This run uses the IHP SG13G2 PDK with a modified .lib file. The gates' delay, capacitance and power values were changed, so the results differ from those of the original IHP SG13G2. The other PDK files (.lef, .gds, wire RC) are unchanged.

## config.mk

```make
export PLATFORM = ihp-sg13g2
export DESIGN_NAME = mem_access_unit
export DESIGN_NICKNAME = d
export VERILOG_FILES = /design/src/rtl/mem_access_unit.sv
export SDC_FILE = /design/constraint.sdc
export NUM_CORES = 1
export LEC_CHECK = 0
export ABC_AREA = 1
export BUFFER_PORTS_ARGS = -buffer_cell sg13g2_buf_2
export CAP_MARGIN = 20
export CORE_ASPECT_RATIO = 1.4
export CORE_MARGIN = 20
export CORE_UTILIZATION = 24
export CTS_BUF_LIST = sg13g2_buf_4
export CTS_CLUSTER_SIZE = 5
export DETAILED_ROUTE_END_ITERATION = 10
export GPL_TIMING_DRIVEN = 0
export LIB_FILES = /design/modified/sg13g2_stdcell_typ_1p20V_25C.lib
export PLACE_DENSITY_LB_ADDON = 0.12
export SYNTH_ARGS = -nofsm -noshare
export SYNTH_HDL_FRONTEND = slang
export SYNTH_SLANG_ARGS = --single-unit
```

## constraint.sdc

```tcl
create_clock -name clk_i -period 2.6 [get_ports clk_i]
set_input_delay 0.52 -clock clk_i [delete_from_list [all_inputs] [get_ports clk_i]]
set_output_delay 0.52 -clock clk_i [all_outputs]
set_load 0.01 [all_outputs]
```

## src/rtl/mem_access_unit.sv

```systemverilog
// Load/store front end between the CPU memory stage and a word-write,
// byte-addressed data RAM. Sub-word stores are done as read-modify-write.
module mem_access_unit #(
  parameter int unsigned WIDTH     = 32,
  parameter int unsigned ADDR_USED = 17
) (
  input  logic             clk_i,
  input  logic             rst_i,
  input  logic             req_valid_i,
  output logic             req_ready_o,
  input  logic             req_we_i,
  input  logic [2:0]       req_funct3_i,
  input  logic [WIDTH-1:0] req_addr_i,
  input  logic [WIDTH-1:0] req_wdata_i,
  output logic             resp_valid_o,
  output logic [WIDTH-1:0] resp_rdata_o,
  output logic             resp_err_o,
  output logic [WIDTH-1:0] ram_a_o,
  output logic [WIDTH-1:0] ram_wd_o,
  output logic             ram_we_o,
  input  logic [WIDTH-1:0] ram_rd_i
);

  localparam logic [2:0] F3_B  = 3'b000;
  localparam logic [2:0] F3_H  = 3'b001;
  localparam logic [2:0] F3_W  = 3'b010;
  localparam logic [2:0] F3_BU = 3'b100;
  localparam logic [2:0] F3_HU = 3'b101;

  // Address bits above ADDR_USED are passed through untouched; the RAM wraps.
  if (ADDR_USED > WIDTH || WIDTH < 16) begin : g_param_check
    $error("mem_access_unit: need 16 <= WIDTH and ADDR_USED <= WIDTH");
  end

  typedef enum logic [0:0] {S_IDLE, S_RMW_WR} state_e;

  state_e           state_q, state_d;
  logic [WIDTH-1:0] addr_q, addr_d;
  logic [WIDTH-1:0] merged_q, merged_d;
  logic [WIDTH-1:0] resp_rdata_q, resp_rdata_d;
  logic             resp_valid_q, resp_valid_d;
  logic             resp_err_q, resp_err_d;
  logic             accept;
  logic             is_load, is_sw, is_rmw;
  logic [WIDTH-1:0] load_ext;

  // Request decode: legal loads, whole-word stores, sub-word stores.
  always_comb begin
    is_load = !req_we_i && (req_funct3_i == F3_B  || req_funct3_i == F3_H ||
                            req_funct3_i == F3_W  || req_funct3_i == F3_BU ||
                            req_funct3_i == F3_HU);
    is_sw   = req_we_i && (req_funct3_i == F3_W);
    is_rmw  = req_we_i && (req_funct3_i == F3_B || req_funct3_i == F3_H);
  end

  // Load data extension of the RAM read word.
  always_comb begin
    load_ext = ram_rd_i;
    case (req_funct3_i)
      F3_B:    load_ext = {{(WIDTH-8){ram_rd_i[7]}}, ram_rd_i[7:0]};
      F3_H:    load_ext = {{(WIDTH-16){ram_rd_i[15]}}, ram_rd_i[15:0]};
      F3_BU:   load_ext = {{(WIDTH-8){1'b0}}, ram_rd_i[7:0]};
      F3_HU:   load_ext = {{(WIDTH-16){1'b0}}, ram_rd_i[15:0]};
      default: load_ext = ram_rd_i;
    endcase
  end

  // FSM state register.
  always_ff @(posedge clk_i) begin
    if (rst_i) begin
      state_q <= S_IDLE;
    end else begin
      state_q <= state_d;
    end
  end

  // FSM next-state logic.
  always_comb begin
    state_d = state_q;
    case (state_q)
      S_IDLE:   if (accept && is_rmw) state_d = S_RMW_WR;
      S_RMW_WR: state_d = S_IDLE;
      default:  state_d = S_IDLE;
    endcase
  end

  // FSM outputs toward requester and RAM; everything held low during reset.
  always_comb begin
    req_ready_o = 1'b0;
    ram_a_o     = '0;
    ram_wd_o    = '0;
    ram_we_o    = 1'b0;
    if (!rst_i) begin
      case (state_q)
        S_IDLE: begin
          req_ready_o = 1'b1;
          ram_a_o     = req_addr_i;
          ram_wd_o    = req_wdata_i;
          ram_we_o    = req_valid_i && is_sw;
        end
        S_RMW_WR: begin
          ram_a_o  = addr_q;
          ram_wd_o = merged_q;
          ram_we_o = 1'b1;
        end
        default: ;
      endcase
    end
  end

  assign accept = req_valid_i && req_ready_o;

  // Response and RMW datapath next values.
  always_comb begin
    addr_d       = addr_q;
    merged_d     = merged_q;
    resp_rdata_d = resp_rdata_q;
    resp_valid_d = 1'b0;
    resp_err_d   = 1'b0;
    if (state_q == S_RMW_WR) begin
      resp_valid_d = 1'b1;
    end else if (accept) begin
      if (is_rmw) begin
        addr_d   = req_addr_i;
        merged_d = (req_funct3_i == F3_B) ? {ram_rd_i[WIDTH-1:8], req_wdata_i[7:0]}
                                          : {ram_rd_i[WIDTH-1:16], req_wdata_i[15:0]};
      end else begin
        resp_valid_d = 1'b1;
        resp_err_d   = !(is_load || is_sw);
        if (is_load) resp_rdata_d = load_ext;
      end
    end
  end

  // Datapath registers; reset drops any pending RMW response.
  always_ff @(posedge clk_i) begin
    if (rst_i) begin
      addr_q       <= '0;
      merged_q     <= '0;
      resp_rdata_q <= '0;
      resp_valid_q <= 1'b0;
      resp_err_q   <= 1'b0;
    end else begin
      addr_q       <= addr_d;
      merged_q     <= merged_d;
      resp_rdata_q <= resp_rdata_d;
      resp_valid_q <= resp_valid_d;
      resp_err_q   <= resp_err_d;
    end
  end

  assign resp_valid_o = resp_valid_q;
  assign resp_err_o   = resp_err_q;
  assign resp_rdata_o = resp_rdata_q;

endmodule
```

## ihp-sg13g2_excerpts/config.mk

```make
# Excerpt of ihp-sg13g2/config.mk
# The design's config.mk overrides what is set with ?=.
export DONT_USE_CELLS += \
sg13g2_lgcp_1 \
sg13g2_sighold \
sg13g2_slgcp_1 \
sg13g2_dfrbp_2
export CORE_MARGIN ?= 17.5
export PLACE_DENSITY ?= 0.65
export MIN_ROUTING_LAYER    ?= Metal2
export MAX_ROUTING_LAYER    ?= Metal5
```

## ihp-sg13g2_excerpts/tech.lef

```lef
# Excerpt of ihp-sg13g2/lef/sg13g2_tech.lef
LAYER Metal2
  TYPE ROUTING ;
  DIRECTION VERTICAL ;
  PITCH 0.48 ;
  WIDTH 0.20 ;
END Metal2
LAYER Metal3
  TYPE ROUTING ;
  DIRECTION HORIZONTAL ;
  PITCH 0.42 ;
  WIDTH 0.20 ;
END Metal3
LAYER Metal4
  TYPE ROUTING ;
  DIRECTION VERTICAL ;
  PITCH 0.48 ;
  WIDTH 0.20 ;
END Metal4
LAYER Metal5
  TYPE ROUTING ;
  DIRECTION HORIZONTAL ;
  PITCH 0.42 ;
  WIDTH 0.20 ;
END Metal5
# Excerpt of ihp-sg13g2/lef/sg13g2_stdcell.lef
SITE CoreSite
  CLASS CORE ;
  SIZE 0.48 BY 3.78 ;
END CoreSite
```

## ihp-sg13g2_excerpts/setRC.tcl

```tcl
# Excerpt of ihp-sg13g2/setRC.tcl
# kohm/um and pF/um, for estimates until the routed wires are extracted.
set_layer_rc -layer Metal2 -resistance 2.53519E-03 -capacitance 1.69121E-04
set_layer_rc -layer Metal3 -resistance 1.54329E-03 -capacitance 1.82832E-04
set_layer_rc -layer Metal4 -resistance 6.31424E-04 -capacitance 1.66454E-04
set_layer_rc -layer Metal5 -resistance 6.84051E-04 -capacitance 8.57431E-05
set_wire_rc -signal -resistance 2.07259E-03 -capacitance 1.73072E-04
set_wire_rc -clock -resistance 2.48603E-03 -capacitance 1.44812E-04
```

## ihp-sg13g2_excerpts/modified/cells.lib

```liberty
/* Modified .lib (not the original IHP SG13G2 values) */
/* Excerpt of the modified library that the flow read. It holds, for a selection of cell families,
   the type with the most total area after synthesis (run 1). It also covers part of the worst setup
   path after synthesis (run 1). Some of that path's arcs have their delay table, with only the
   index points near the path's slews and loads. Where several tables fit an arc's edges, the
   slowest sets its delay; tables that set no delay on this path are left out. The other tables are
   samples, cut to their first index points. Other cells, attributes and tables are omitted. */
/* /design/modified/sg13g2_stdcell_typ_1p20V_25C.lib (modified) */
library (sg13g2_stdcell_typ_1p20V_25C) {
  delay_model : table_lookup;
  capacitive_load_unit (1,pf);
  leakage_power_unit : "1pW";
  time_unit : "1ns";
  voltage_unit : "1V";
  nom_voltage : 1.2;
  power_lut_template (POWER_7x7ds1) {
    variable_1 : input_transition_time;
    variable_2 : total_output_net_capacitance;
  }
  lu_table_template (TIMING_DELAY_7x7ds1) {
    variable_1 : input_net_transition;
    variable_2 : total_output_net_capacitance;
  }
  power_lut_template (passive_POWER_7x1ds1) {
    variable_1 : input_transition_time;
  }
  cell (sg13g2_a21oi_1) {
    area : 9.072;
    cell_leakage_power : 81.2787;
    pin (Y) {
      direction : "output";
      function : "!((A1*A2)+B1)";
      max_capacitance : 0.3;
      timing () {
        related_pin : "B1";
        timing_sense : negative_unate;
        timing_type : combinational;
        when : "(A1 * !A2)";
        cell_rise (TIMING_DELAY_7x7ds1) {
          index_1 ("0.0186, 0.0966");
          index_2 ("0.001, 0.0234");
          values ( \
            "0.0539872, 0.217016", \
            "0.0871985, 0.260005" \
          );
        }
      }
      internal_power () {
        related_pin : "B1";
        rise_power (POWER_7x7ds1) {
          index_1 ("0.0186, 0.0966, 0.174");
          index_2 ("0.001, 0.0234, 0.039");
          values ( \
            "0.00268983, 0.00322651, 0.003177", \
            "0.00261853, 0.00292801, 0.00298562", \
            "0.00280324, 0.0028362, 0.00290756" \
          );
        }
      }
    }
    pin (A1) {
      direction : "input";
      capacitance : 0.00313448;
    }
    pin (A2) {
      direction : "input";
      capacitance : 0.00317147;
    }
    pin (B1) {
      direction : "input";
      capacitance : 0.00299342;
    }
  }
  cell (sg13g2_and2_1) {
    area : 9.072;
    cell_leakage_power : 123.849;
    pin (X) {
      direction : "output";
      function : "(A*B)";
      max_capacitance : 0.3;
      timing () {
        related_pin : "A";
        timing_sense : positive_unate;
        timing_type : combinational;
        cell_rise (TIMING_DELAY_7x7ds1) {
          index_1 ("0.0186, 0.0966, 0.174");
          index_2 ("0.001, 0.0234");
          values ( \
            "0.0696124, 0.141836", \
            "0.103412, 0.176657", \
            "0.125592, 0.199705" \
          );
        }
      }
    }
    pin (A) {
      direction : "input";
      capacitance : 0.0031782;
    }
    pin (B) {
      direction : "input";
      capacitance : 0.00317015;
    }
  }
  cell (sg13g2_buf_16) {
    area : 45.36;
    cell_leakage_power : 1039.04;
    pin (X) {
      direction : "output";
      function : "A";
      max_capacitance : 4.8;
    }
    pin (A) {
      direction : "input";
      capacitance : 0.0156859;
    }
  }
  cell (sg13g2_buf_2) {
    area : 9.072;
    pin (X) {
      direction : "output";
      function : "A";
      max_capacitance : 0.6;
      timing () {
        related_pin : "A";
        timing_sense : positive_unate;
        timing_type : combinational;
        cell_rise (TIMING_DELAY_7x7ds1) {
          index_1 ("0.0186, 0.0966, 0.174");
          index_2 ("0.001, 0.0468");
          values ( \
            "0.101484, 0.228426", \
            "0.16925, 0.298149", \
            "0.213097, 0.344676" \
          );
        }
      }
    }
    pin (A) {
      direction : "input";
      capacitance : 0.00240972;
    }
  }
  cell (sg13g2_buf_8) {
    area : 23.5872;
    pin (X) {
      direction : "output";
      function : "A";
      max_capacitance : 2.4;
      timing () {
        related_pin : "A";
        timing_sense : positive_unate;
        timing_type : combinational;
        cell_fall (TIMING_DELAY_7x7ds1) {
          index_1 ("0.0186, 0.0966");
          index_2 ("0.001, 0.1872");
          values ( \
            "0.114104, 0.232737", \
            "0.181358, 0.302181" \
          );
        }
      }
    }
    pin (A) {
      direction : "input";
      capacitance : 0.00788052;
    }
  }
  cell (sg13g2_dfrbpq_1) {
    area : 48.9888;
    cell_leakage_power : 265.468;
    pin (Q) {
      direction : "output";
      function : "IQ";
      max_capacitance : 0.3;
      timing () {
        related_pin : "CLK";
        timing_sense : non_unate;
        timing_type : rising_edge;
        cell_rise (TIMING_DELAY_7x7ds1) {
          index_1 ("0.0186, 0.0966");
          index_2 ("0.001, 0.0234");
          values ( \
            "0.206332, 0.292454", \
            "0.255926, 0.342807" \
          );
        }
      }
    }
    pin (CLK) {
      direction : "input";
      capacitance : 0.0034621;
      internal_power () {
        rise_power (passive_POWER_7x1ds1) {
          index_1 ("0.0186, 0.0966, 0.174");
          values ( \
            "0.0125934, 0.012153, 0.0121831" \
          );
        }
      }
    }
    pin (D) {
      direction : "input";
      capacitance : 0.00177452;
    }
    pin (RESET_B) {
      direction : "input";
      capacitance : 0.00635832;
    }
    ff (IQ,IQN) {
      clear : "RESET_B'";
      clocked_on : "CLK";
      next_state : "D";
    }
  }
  cell (sg13g2_inv_1) {
    area : 5.4432;
    cell_leakage_power : 31.5016;
    pin (Y) {
      direction : "output";
      function : "!(A)";
      max_capacitance : 0.3;
    }
    pin (A) {
      direction : "input";
      capacitance : 0.00289612;
    }
  }
  cell (sg13g2_inv_8) {
    area : 18.144;
    pin (Y) {
      direction : "output";
      function : "!(A)";
      max_capacitance : 2.4;
      timing () {
        related_pin : "A";
        timing_sense : negative_unate;
        timing_type : combinational;
        cell_rise (TIMING_DELAY_7x7ds1) {
          index_1 ("0.0186, 0.0966");
          index_2 ("0.001, 0.1872, 0.312");
          values ( \
            "0.0178016, 0.0922444, 0.139607", \
            "0.0327541, 0.138446, 0.187725" \
          );
        }
      }
    }
    pin (A) {
      direction : "input";
      capacitance : 0.0226752;
    }
  }
  cell (sg13g2_nand2_1) {
    area : 7.2576;
    cell_leakage_power : 77.9958;
    pin (Y) {
      direction : "output";
      function : "!(A*B)";
      max_capacitance : 0.3;
      timing () {
        related_pin : "A";
        timing_sense : negative_unate;
        timing_type : combinational;
        cell_rise (TIMING_DELAY_7x7ds1) {
          index_1 ("0.0186, 0.0966, 0.174");
          index_2 ("0.001, 0.0234, 0.039");
          values ( \
            "0.0245354, 0.0938091, 0.140504", \
            "0.047202, 0.139874, 0.188234", \
            "0.0585136, 0.176373, 0.230509" \
          );
        }
      }
      internal_power () {
        related_pin : "B";
        rise_power (POWER_7x7ds1) {
          index_1 ("0.0186, 0.0966");
          index_2 ("0.001, 0.0234");
          values ( \
            "0.0022826, 0.00245524", \
            "0.00210409, 0.00229595" \
          );
        }
      }
    }
    pin (A) {
      direction : "input";
      capacitance : 0.00300137;
    }
    pin (B) {
      direction : "input";
      capacitance : 0.00309724;
    }
  }
  cell (sg13g2_nor2_2) {
    area : 10.8864;
    cell_leakage_power : 72.9788;
    pin (Y) {
      direction : "output";
      function : "!(A+B)";
      max_capacitance : 0.3;
      timing () {
        related_pin : "A";
        timing_sense : negative_unate;
        timing_type : combinational;
        cell_rise (TIMING_DELAY_7x7ds1) {
          index_1 ("0.0186, 0.0966, 0.174");
          index_2 ("0.001, 0.0234, 0.039");
          values ( \
            "0.0516069, 0.139126, 0.198544", \
            "0.0821738, 0.179336, 0.239797", \
            "0.0977134, 0.210556, 0.274543" \
          );
        }
      }
    }
    pin (A) {
      direction : "input";
      capacitance : 0.00678988;
    }
    pin (B) {
      direction : "input";
      capacitance : 0.00655705;
    }
  }
  cell (sg13g2_o21ai_1) {
    area : 9.072;
    cell_leakage_power : 72.1848;
    pin (Y) {
      direction : "output";
      function : "!((A1+A2)*B1)";
      max_capacitance : 0.3;
      timing () {
        related_pin : "B1";
        timing_sense : negative_unate;
        timing_type : combinational;
        when : "(!A1 * A2)";
        cell_fall (TIMING_DELAY_7x7ds1) {
          index_1 ("0.0966, 0.174, 0.3294");
          index_2 ("0.001, 0.0234");
          values ( \
            "0.0708198, 0.227569", \
            "0.086052, 0.274148", \
            "0.10554, 0.345974" \
          );
        }
      }
    }
    pin (A1) {
      direction : "input";
      capacitance : 0.00418072;
    }
    pin (A2) {
      direction : "input";
      capacitance : 0.00414234;
    }
    pin (B1) {
      direction : "input";
      capacitance : 0.00397994;
    }
  }
  cell (sg13g2_tiehi) {
    area : 7.2576;
    cell_leakage_power : 37.743;
    pin (L_HI) {
      direction : "output";
      function : "1";
    }
  }
}
```

The following results are with the modified .lib, not the original.
Use of the excerpt's cells after synthesis (run 1)
- instances and area (library cell ; number ; area of all instances (um^2)):
    dfrbpq_1 ; 99 ; 4849.9
    nand2_1 ; 170 ; 1233.8
    a21oi_1 ; 131 ; 1188.4
    nor2_2 ; 60 ; 653.2
    o21ai_1 ; 64 ; 580.6
    inv_1 ; 70 ; 381.0
    buf_16 ; 6 ; 272.2
    buf_8 ; 11 ; 259.5
    buf_2 ; 16 ; 145.2
    and2_1 ; 8 ; 72.6
    inv_8 ; 1 ; 18.1
    tiehi ; 1 ; 7.3
    other types (9) ; 129 ; 1389.8
    all cells ; 766 ; 11051.5

Cell delays on the worst setup path before layout (run 1)
Ideal clock, no wire load.
- path kind: input-to-output
- input arrival: 0.5200 ns
- arcs (library cell ; timing arc ; transitions ; slew at the input (ns) ; fanout ; load capacitance (pF) ; cell delay (ns) ; arrival at the output (ns)):
    buf_8 ; A->X ; fall->fall ; 0.0000 ; 5 ; 0.0308 ; 0.1170 ; 0.6370
    inv_8 ; A->Y ; fall->rise ; 0.0479 ; 7 ; 0.0173 ; 0.0310 ; 0.6680
    buf_4 ; A->X ; rise->rise ; 0.0238 ; 10 ; 0.0344 ; 0.1826 ; 0.8506
    buf_2 ; A->X ; rise->rise ; 0.0922 ; 10 ; 0.0392 ; 0.2728 ; 1.1233
    o21ai_1 ; B1->Y ; rise->fall ; 0.1632 ; 1 ; 0.0029 ; 0.0997 ; 1.2230
    a21oi_1 ; B1->Y ; fall->rise ; 0.0872 ; 1 ; 0.0100 ; 0.1522 ; 1.3751
- arrival time: 1.3751 ns
- data required time: 2.0800 ns
- slack: 0.7049 ns

The following results are with the modified .lib, not the original.
==> summary.md, run 1 <==
| Metric | Value |
|---|---|
| Status | `complete, but fails checks` |
| Violated checks | `fanout limit` |
| Hold buffer count at cts | `0` |
| Tap Cells | `0` |
| Clk sink count | `99` |
| Dpl hpwl | `29,700 um` |
| Root Driver | `buf_4` |
| Post-place instance area | `0.0140 sq mm` |
| Hold path endpoint | `merged_q[19]` |
| FMAX | `389 MHz` |
| Worst Skew | `0.0102 ns` |
| Critical path startpoint category | `flop` |
| Total track usage | `7.26%` |
| Vias per inst | `between 4 and 5` |
| Fin util | `34.3%` |
| Antenna diodes | `0` |
| Min-delay src | `ram_rd_i[19]` |
| Yosys synthesis warning count | `1` |
| Final-report setup violation count | `0` |
| VDD IR max | `6.42 mV` |
| Clock buffer depth | `2` |
| Total chip power | `3.87 mW` |
| Internal reg-to-reg setup slack | `0.17 ns` |
| CP Cell Sequence | `buf_8 > buf_8 > buf_16 > buf_16 > buf_16 > a21oi_1 > buf_2` |
| Mapped Cells | `766` |
| Max-fanout violation count | `1` |
| Post-Layout Cell Count | `1,157` |
| Via Count | `5,770` |
| Post-synthesis cell type count | `21` |
| Port buffer count | `roughly 200` |
| WHS Path Cells | `3` |
| Most used cell along the critical path | `buf_16` |
| Design Area, Final | `0.0155 sq mm` |
| Crit-path max cell delay | `roughly 0.30 ns` |
| Die Y | `294 um` |
| Wirelength per Cell | `just over 30 um` |
| Residual DRC | `0` |
| Synth top area cells | `dfrbpq_1 (44%), nand2_1 (11%), a21oi_1 (11%), nor2_2 (5.9%), o21ai_1 (5.3%)` |
| Remaining Overflow, GRT | `0` |
| Num CTS Buffers | `17` |
| Post-synthesis register bit count | `99` |
| First-pass GRT wire length | `49,500 um` |
| Relative slew slack | `between 70 and 80%` |
| Crit path DAT | `2.05 ns` |
| Initial antenna violation count | `0` |
| Count of final hold-check violations | `0` |
| Fin. max-slew vios | `0` |
| Starting density of the core | `24.5%` |
| Top-area cell type share of the netlist area | `43.9%` |
| Yosys top cell by area | `dfrbpq_1` |
| Worst setup path class | `flop to output port` |
| Layout area overhead | `40.1%` |
| CTS tree | `done` |
| Crit-path max FO | `8` |
| Die area | `0.0651 sq mm` |
| FF-to-FF Start | `state_q` |
| Clock transition at the registers of the reported paths | `around 0.12 ns` |
| CP Capture Type | `output port` |
| Final period utilization | `a little over nine tenths` |
| Reg2reg path depth | `11` |
| Pre-antenna DRT Iters | `4` |
| Slew @ Worst Pin | `0.521 ns` |
| Die width | `221 um` |
| Pwr dens | `250 mW/mm^2` |
| Largest net degree at the start of global routing | `17` |
| Worst skew pair latency | `0.63 ns` |
| Layout cell share with drive strength beyond 1 | `37.8%` |
| Final min period | `about 2.6 ns` |
| GPL Wtd Cong | `0.519` |
| Syn Area/Cell | `14.4 sq um` |
| Max Cap Violations | `0` |
| WL final | `35,400 um` |
| Vias in the first global route | `6,235` |
| Worst Hold Class | `input pin to flop` |
| H-tree levels | `4` |
| Place WS | `-1.14 ns` |
| Register area share after synthesis | `43.9%` |
| DR iter-0 viols | `204` |
| CP max stage cell | `dfrbpq_2` |
| Leak | `between 1000 and 1500 nW` |
| Inst Count DP | `1,123` |
| Detail Route Antenna Nets | `0` |
| CP required | `2.08 ns` |
| Num ports | `203` |
| RSZ-0062 raised after global routing | `yes` |
| FF-to-FF End | `resp_rdata_o[8]` |
| Row cnt | `66` |
| Synth Cell Area | `approximately 0.011 sq mm` |
| Setup WS post-layout | `0.0261 ns` |
| Core region area | `0.0451 sq mm` |
| Nets | `1,249` |
cells by family (layout without fill, tap and decap cells):
kind of cell,after synthesis,after routing,share of synthesized area (%)
flops,99,99,43.9
compound gates,195,195,16.0
other cells,1,99,0.0657
simple gates,338,338,27.7
buf+inv,133,426,12.4
how the worst max path moves through the flow:
stage | start | to | cells after the start
5_1_grt | state_q | ram_a_o[1] | 7
4_1_cts | state_q | ram_wd_o[21] | 7
2_1_floorplan | rst_i | ram_a_o[12] | 6
3_5_place_dp | req_funct3_i[1] | resp_rdata_o[27] | 11
3_3_place_gp | rst_i | ram_a_o[22] | 7
6_report | state_q | ram_wd_o[22] | 7
registers in the layout (all words and copies together) (netlist names):
name and flops:
resp_err_o 1, merged_q 32, resp_valid_o 1, addr_q 32, resp_rdata_o 32, state_q 1
power by group:
part           total, mW  switching [mW]  internal (mW)
clock network       1.02           0.449          0.567
registers           2.36         0.00952           2.35
logic              0.498           0.236          0.262
timing repair:
| item | in CTS | in global routing |
|---|---|---|
| endpoints found under the setup margin | 126 | 82 |
| setup buffers | 3 | 1 |
| gates resized for setup | 92 | 20 |
| pin swaps | 4 | 8 |
cell usage in the layout, fill, tap and decap left out:
master    Yosys  routed
buf_1        16      47
nand2_2      30      30
dfrbpq_2      0       1
and2_1        8       8
inv_1        70      70
dfrbpq_1     99      98
a21oi_2       0       9
buf_2        16     213
a21oi_1     131     122
nor3_1        1       1
nand2b_1      6       6
nand3_1      27      27
inv_8         1       1
buf_16        6      24
o21ai_1      64      64
inv_2         2       2
tiehi         1      99
buf_8        11      28
nor2_2       60      60
nand2b_2     28      28
nand2_1     170     170
buf_4        11      41
nor2_1        8       8
layout make-up:
| class | count | area, sq um |
|---|---|---|
| Clock buffer | 30 | 435 |
| Tie cell | 99 | 719 |
| Timing Repair Buffer | 263 | 2920 |
| Inverter | 73 | 414 |
| Multi-Input combinational cell | 533 | 4880 |
| Buffer | 60 | 1260 |
| Fill cell | 3087 | 29700 |
| Sequential cell | 99 | 4850 |
critical path, delay by kind of cell, from the launching register on:
family                 cells  cell delay, ns
flip-flops                 1            0.30
AO/OA/AOI/OAI              1            0.10
buffers and inverters      6            1.02
Yosys cell counts (all sizes together):
library cell    n
a21oi         131
and2            8
dfrbpq         99
nand2b         34
o21ai          64
nor3            1
nor2           68
tiehi           1
buf            60
nand2         200
inv            73
nand3          27
stage by stage:
stage	TNS, ns	hold slack, ns
global placement	0	0.385
CTS	-0.858	0.0772
global route	-7.39	0.0206
floorplan	0	0.373
finish	0	0.138
detailed placement	-67.56	0.389
layer usage:
metal | vias to the layer above | track usage [%] | wire length [um]
Metal1 | 3190 | - | -
Metal2 | 2547 | 19.0 | 20500
Metal3 | 33 | 10.9 | 14600
Metal4 | 0 | 0 | 218
Metal5 | - | 0 | 0
Note: power is estimated with default switching activity, not from simulation.
==> run 2, diff against run 1 <==
clock period = 2.56 ns   (was 2.6 ns; I/O delays follow)
The following results are with the modified .lib, not the original.
==> run 2 against run 1 <==
  * The flow finishes with violations (fanout limit, setup timing)
  * Clock-buffer cell count unchanged
  * Wire length about the same
  * Final cell count about the same
  * Sequential share of layout area decreased by 0.092 points
  * Critical path depth unchanged
  * Register-to-register slack improved by 0.08 ns
==> summary.md, run 2 (synthesis gave the netlist of run 1 again) <==
| Metric | Value |
|---|---|
| Row cnt | `66 (unchanged)` |
| Num CTS Buffers | `17 (unchanged)` |
| Status | `complete, but fails checks` |
| Crit path DAT | `2.06 ns (about the same)` |
| Root Driver | `buf_4` |
| Layout cell share with drive strength beyond 1 | `38.3% (+0.49 points)` |
| Layout area overhead | `40.5%` |
| First-pass GRT wire length | `49,500 um (about the same)` |
| Max-fanout violation count | `1 (unchanged)` |
| Worst Hold Class | `input pin to flop` |
| Clock transition at the registers of the reported paths | `0.12 ns (about the same)` |
| Max Cap Violations | `0 (unchanged)` |
| Final-report setup violation count | `4 (+4)` |
| Fin. max-slew vios | `0 (unchanged)` |
| Via Count | `5,792 (+0.38%)` |
| Die Y | `294 um (unchanged)` |
| Final min period | `between 2 and 3 ns` |
| Setup WS post-layout | `-0.0124 ns (-0.0386 ns)` |
| CP required | `2.05 ns (-0.03 ns)` |
| Worst setup path class | `flop to output port` |
| FMAX | `around 390 MHz` |
| Worst Skew | `0.00985 ns (-0.000358 ns)` |
| Initial antenna violation count | `0 (unchanged)` |
| Fillers | `3,077 (-0.32%)` |
| Dpl hpwl | `29,700 um (unchanged)` |
| CTS tree | `done` |
| WL final | `35,300 um (about the same)` |
| Pre-antenna DRT Iters | `4 (unchanged)` |
| Design Area, Final | `0.0155 sq mm (+0.29%)` |
| Detail Route Antenna Nets | `0 (unchanged)` |
| Inst Count DP | `1,123 (unchanged)` |
| Most frequent cells in the layout | `buf_2 (217), nand2_1 (170), a21oi_1 (121), tiehi (99), dfrbpq_1 (98)` |
| Setup TNS | `-0.0273 ns (-0.0273 ns)` |
| Post-place instance area | `0.0140 sq mm (unchanged)` |
| H-tree levels | `4 (unchanged)` |
| CP Capture Type | `output port` |
| Remaining Overflow, GRT | `0 (unchanged)` |
| Leak | `1270 nW (about the same)` |
| Total chip power | `3.93 mW (+1.5%)` |
| Crit-path max FO | `8 (unchanged)` |
| Wirelength per Cell | `30.5 um (-0.18%)` |
| Post-Layout Cell Count | `1,158 (+0.086%)` |
| Port buffer count | `201 (unchanged)` |
| Hold_ws | `0.132 ns (-0.00657 ns)` |
| Violated checks | `fanout limit, setup timing` |
| Clk sink count | `99 (unchanged)` |
| Vias in the first global route | `6,236 (+0.016%)` |
| Die area | `0.0651 sq mm (unchanged)` |
| Antenna diodes | `0 (unchanged)` |
| RSZ-0062 raised after global routing | `yes` |
| Core region area | `0.0451 sq mm (unchanged)` |
| Register area | `0.00485 sq mm (unchanged)` |
| GPL Wtd Cong | `0.519 (unchanged)` |
| Critical path startpoint category | `flop` |
| Most common cell after layout, fill and taps aside | `buf_2` |
| Relative slew slack | `79.3% (about the same)` |
| Worst skew pair latency | `0.63 ns (about the same)` |
| Starting density of the core | `24.5% (unchanged)` |
| Count of final hold-check violations | `0 (unchanged)` |
| Largest net degree at the start of global routing | `17 (unchanged)` |
| Final period utilization | `100%` |
| Clock buffer depth | `2 (unchanged)` |
| Residual DRC | `0 (unchanged)` |
| Slew @ Worst Pin | `0.519 ns (-0.00170 ns)` |
| DR iter-0 viols | `195 (-4.4%)` |
| Num ports | `203 (unchanged)` |
| VDD IR max | `6.52 mV (+1.5%)` |
| Die width | `221 um (unchanged)` |
| Vias per inst | `5.00 (+0.29%)` |
| Nets | `1,250 (+0.080%)` |
| Total track usage | `7.26% (about the same)` |
| Tap Cells | `0 (unchanged)` |
| Footprint of the multi-input gates | `0.00488 sq mm (+0.11%)` |
| Pwr dens | `253 mW/mm^2 (+1.3%)` |
## run 2: changes by cell type in the layout (fill, tap and decap cells not counted)
| cell | previous run | this run |
|---|---|---|
| buf_4 | 41 | 40 |
| buf_1 | 47 | 43 |
| buf_2 | 213 | 217 |
| a21oi_2 | 9 | 10 |
| a21oi_1 | 122 | 121 |
| buf_8 | 28 | 30 |
## run 2: per-layer routing
metal	vias up	routed length [um]	track usage [%]
Metal1	3188	-	-
Metal5	-	1	0
Metal3	54	14700	10.9
Metal2	2548	20200	19.0
Metal4	2	461	0
## run 2: final timing paths
path	startpoint	to	slack [ns]	depth (start not counted)
min reg2reg	addr_q[4]	addr_q[4]	0.42	2
max reg2reg	state_q	resp_rdata_o[27]	0.25	10
min	ram_rd_i[19]	merged_q[19]	0.13	3
max	state_q	ram_wd_o[22]	-0.01	7
## run 2: what timing repair did
item / CTS / global route
setup buffers: 3 / 2
cloned: 0 / 0
setup endpoints to repair: 127 / 113
resized for setup: 96 / 23
hold buffers: 0 / 0
pin swaps: 3 / 10
## run 2: layout make-up
class | count | area share (%)
Clock buffer | 30 | 2.81
Tie cell | 99 | 4.63
Timing Repair Buffer | 264 | 19.1
Buffer | 60 | 8.11
Multi-Input combinational cell | 533 | 31.5
Inverter | 73 | 2.66
Sequential cell | 99 | 31.3
## run 2: through the flow
step,setup slack [ns],utilization (%)
final,-0.0124,34.4
after global routing,-0.233,34.4
after CTS,-0.0958,34.0
after detailed placement,-1.18,31.0
after global placement,0.156,30.1
after floorplan,0.681,-
## run 2: worst max-delay path, cell delays in order, from the launching register on
cell and delay (ns):
dfrbpq_2 0.30, buf_8 0.16, buf_8 0.16, buf_16 0.16, buf_16 0.16, buf_16 0.15, a21oi_1 0.10, buf_2 0.23
## run 2: where the power goes
group	internal, mW	switching (mW)
logic	0.268	0.240
clock network	0.576	0.454
registers	2.39	0.00948
total	3.23	0.703
==> run 3, diff against run 2 <==
ABC_AREA = not set   (was 1)
CORE_ASPECT_RATIO = not set   (was 1.4)
The following results are with the modified .lib, not the original.
==> run 3 against run 2 <==
  * The flow finishes with violations (fanout limit)
  * Worst hold slack worse by 0.011 ns
  * Clock-buffer cell count unchanged
  * Worst setup slack improved by 0.054 ns
  * Sequential power about the same
  * Power down 0.90%
  * Area after synthesis shrank 12%
  * Critical path depth up 1
  * Non-clock buffer count is the same
  * Fmax rose by 2.1%
  * Register-to-register slack is essentially flat
  * Final cell count shrank 7.4%
  * Largest power group unchanged
==> summary.md, run 3 <==
| Metric | Value |
|---|---|
| Port buffer count | `200 (-0.50%)` |
| Clock transition at the registers of the reported paths | `0.12 ns (about the same)` |
| FMAX | `397 MHz (+2.1%)` |
| Vias per inst | `5.11 (+2.2%)` |
| Final min period | `2.52 ns (-0.0541 ns)` |
| WL final | `32,600 um (-7.8%)` |
| Mapped Cells | `680 (-11%)` |
| Row cnt | `52 (-21%)` |
| Most common flop cell mapped by yosys | `dfrbpq_1` |
| Die area | `0.0580 sq mm (-11%)` |
| Initial antenna violation count | `0 (unchanged)` |
| Synth top area cells | `dfrbpq_1 (50%), nand2_1 (21%), a21oi_1 (12%), a221oi_1 (2.5%), buf_1 (2.4%)` |
| Die Y | `241 um (-18%)` |
| Int Pwr | `3.24 mW (+0.23%)` |
| Switching pwr | `0.661 mW (-6.0%)` |
| VDD IR max | `6.97 mV (+6.9%)` |
| Clock buffer depth | `2 (unchanged)` |
| Max Cap Violations | `0 (unchanged)` |
| Clock Power Share | `26.0% (-0.2 points)` |
| H-tree levels | `4 (unchanged)` |
| Nets | `1,164 (-6.9%)` |
| Most frequent cells in the layout | `nand2_1 (215), buf_2 (204), tiehi (99), dfrbpq_1 (98), a21oi_1 (88)` |
| Setup TNS | `0 ns (+0.0273 ns)` |
| Dpl hpwl | `26,700 um (-10%)` |
| Crit-path max FO | `8 (unchanged)` |
| Count of final hold-check violations | `0 (unchanged)` |
| Final period utilization | `98.4% (-2.1 points)` |
| Top-area cell type share of the netlist area | `50.1% (+6.2 points)` |
| Reg2reg path depth | `9 (-1)` |
| Root Driver | `buf_4` |
| Synth Cell Area | `0.00968 sq mm (-12%)` |
| CP Capture Type | `output port` |
| Layout area overhead | `56.3%` |
| FF-to-FF Start | `state_q` |
| Min-delay src | `ram_rd_i[5]` |
| Yosys top cell by area | `dfrbpq_1` |
| Worst Skew | `0.0110 ns (+0.00118 ns)` |
| Remaining Overflow, GRT | `0 (unchanged)` |
| Inst Count DP | `1,033 (-8.0%)` |
| Commonest cells in the netlist | `nand2_1 (274), a21oi_1 (131), dfrbpq_1 (99)` |
| Sw frac | `16.9% (-0.93 points)` |
| GPL Wtd Cong | `0.556 (+7.1%)` |
| FF-to-FF End | `addr_q[22]` |
| Most common cell after layout, fill and taps aside | `nand2_1` |
| Tap Cells | `0 (unchanged)` |
| Hold path endpoint | `resp_rdata_o[5]` |
| CP required | `2.05 ns (about the same)` |
| Post-Layout Cell Count | `1,072 (-7.4%)` |
| Clk sink count | `99 (unchanged)` |
| Layout cell share with drive strength beyond 1 | `39.0% (+0.74 points)` |
| Slew @ Worst Pin | `0.467 ns (-0.0526 ns)` |
| Largest net degree at the start of global routing | `17 (unchanged)` |
| Relative slew slack | `81.4% (+2.1 points)` |
| Num ports | `203 (unchanged)` |
| Die width | `241 um (+8.8%)` |
| Worst setup path class | `input pin to output port` |
| Yosys synthesis warning count | `1 (unchanged)` |
| Leak | `1050 nW (-17%)` |
| Hold_ws | `0.120 ns (-0.0114 ns)` |
| RSZ-0062 raised after global routing | `yes` |
| Internal reg-to-reg setup slack | `0.25 ns (about the same)` |
| Core region area | `0.0394 sq mm (-13%)` |
| Vias in the first global route | `6,134 (-1.6%)` |
| Starting density of the core | `24.6% (+0.074 points)` |
| WHS Path Cells | `3 (unchanged)` |
| Violated checks | `fanout limit` |
| Worst Hold Class | `input pin to flop` |
| Max-fanout violation count | `1 (unchanged)` |
| Fin util | `38.4% (+4.0 points)` |
| Total track usage | `7.44% (+0.19 points)` |
| Share of power burned in registers | `61.4% (+0.5 points)` |
| Gate power share | `12.6% (-0.3 points)` |
| Routed wl Metal4 | `175 um (-62%)` |
| CTS tree | `done` |
| Critical path startpoint category | `input pin` |
| Syn Area/Cell | `14.2 sq um (-1.3%)` |
| Metal2 WL | `17,000 um (-16%)` |
| Via Count | `5,482 (-5.4%)` |
| First-pass GRT wire length | `47,200 um (-4.7%)` |
| Num CTS Buffers | `17 (unchanged)` |
| Top sig layer | `Metal4` |
| Top-count cell post-synth | `nand2_1` |
| Post-synthesis register bit count | `99 (unchanged)` |
| Post-synthesis cell type count | `21 (unchanged)` |
| DR iter-0 viols | `146 (-25%)` |
| Register area share after synthesis | `50.1% (+6.2 points)` |
| Residual DRC | `0 (unchanged)` |
| WL Metal3 | `15,400 um (+4.9%)` |
| Crit path DAT | `2.01 ns (-0.05 ns)` |
| Detail Route Antenna Nets | `0 (unchanged)` |
| Fin. max-slew vios | `0 (unchanged)` |
| Status | `complete, but fails checks` |
| Pre-antenna DRT Iters | `4 (unchanged)` |
| Total chip power | `3.90 mW (-0.90%)` |
| Final-report setup violation count | `0 (-4)` |
| Wirelength per Cell | `30.4 um (-0.45%)` |
| Worst skew pair latency | `0.61 ns (-0.02 ns)` |
| Antenna diodes | `0 (unchanged)` |
| Pwr dens | `258 mW/mm^2 (+1.7%)` |
-- run 3: stage by stage --
step                area, sq um  setup slack, ns
detailed placement        12600            -1.29
global route              15100           -0.136
global placement          12200           -0.320
floorplan                 10400            0.589
CTS                       14500          -0.0207
finish                    15100           0.0417
-- run 3: area by class of cell --
class	instances	area (sq um)
flip-flops and latches	99	4850
repair buffers	265	3330
clock buffers	30	435
plain buffers	59	1070
inverters	19	105
fillers	2639	24300
multi-input cells	501	4630
tie cells	99	719
-- run 3: worst max-delay path by stage --
stage | from | endpoint | slack [ns] | cells past startpoint
after floorplan | req_funct3_i[2] | resp_rdata_o[21] | 0.59 | 8
after global placement | rst_i | ram_a_o[31] | -0.32 | 5
after detailed placement | rst_i | ram_a_o[31] | -1.29 | 8
after CTS | state_q | ram_wd_o[14] | -0.02 | 7
after global routing | state_q | ram_a_o[14] | -0.14 | 8
final | rst_i | ram_a_o[3] | 0.04 | 8
-- run 3: logic make-up (layout without fill, tap and decap cells) --
| family | Yosys count | count (layout) | synth area share [%] |
|---|---|---|---|
| and+or+nand+nor | 343 | 343 | 26.6 |
| AOI/OAI and AO/OA | 150 | 150 | 15.0 |
| DFF | 99 | 99 | 50.1 |
| buffers and inverters | 79 | 373 | 6.71 |
| muxes | 8 | 8 | 1.50 |
| other | 1 | 99 | 0.0749 |
-- run 3: timing repair --
item	CTS	global route
pin swaps	22	27
endpoints found under the hold margin	0	0
resized for setup	197	81
setup buffers	8	2
endpoints found under the setup margin	98	66
hold buffers	0	0
-- run 3: worst max-delay path, cell delays in order --
cell and delay [ns]:
buf_4 0.14, buf_8 0.18, buf_8 0.17, buf_8 0.19, buf_2 0.25, buf_4 0.32, a21oi_2 0.08, buf_8 0.17
-- run 3: routing by layer --
metal	GRT usage, %	vias to the layer above
Metal1	-	2978
Metal2	17.2	2472
Metal3	13.0	32
Metal4	0	0
Metal5	0	-
-- run 3: power groups by stage --
stage	clock, mW	combinational, mW	sequential [mW]
after detailed placement	0	0.378	2.47
after floorplan	0	0.161	2.47
after global placement	0	0.360	2.47
after CTS	1.05	0.447	2.39
after global routing	1.11	0.533	2.39
final	1.01	0.490	2.40
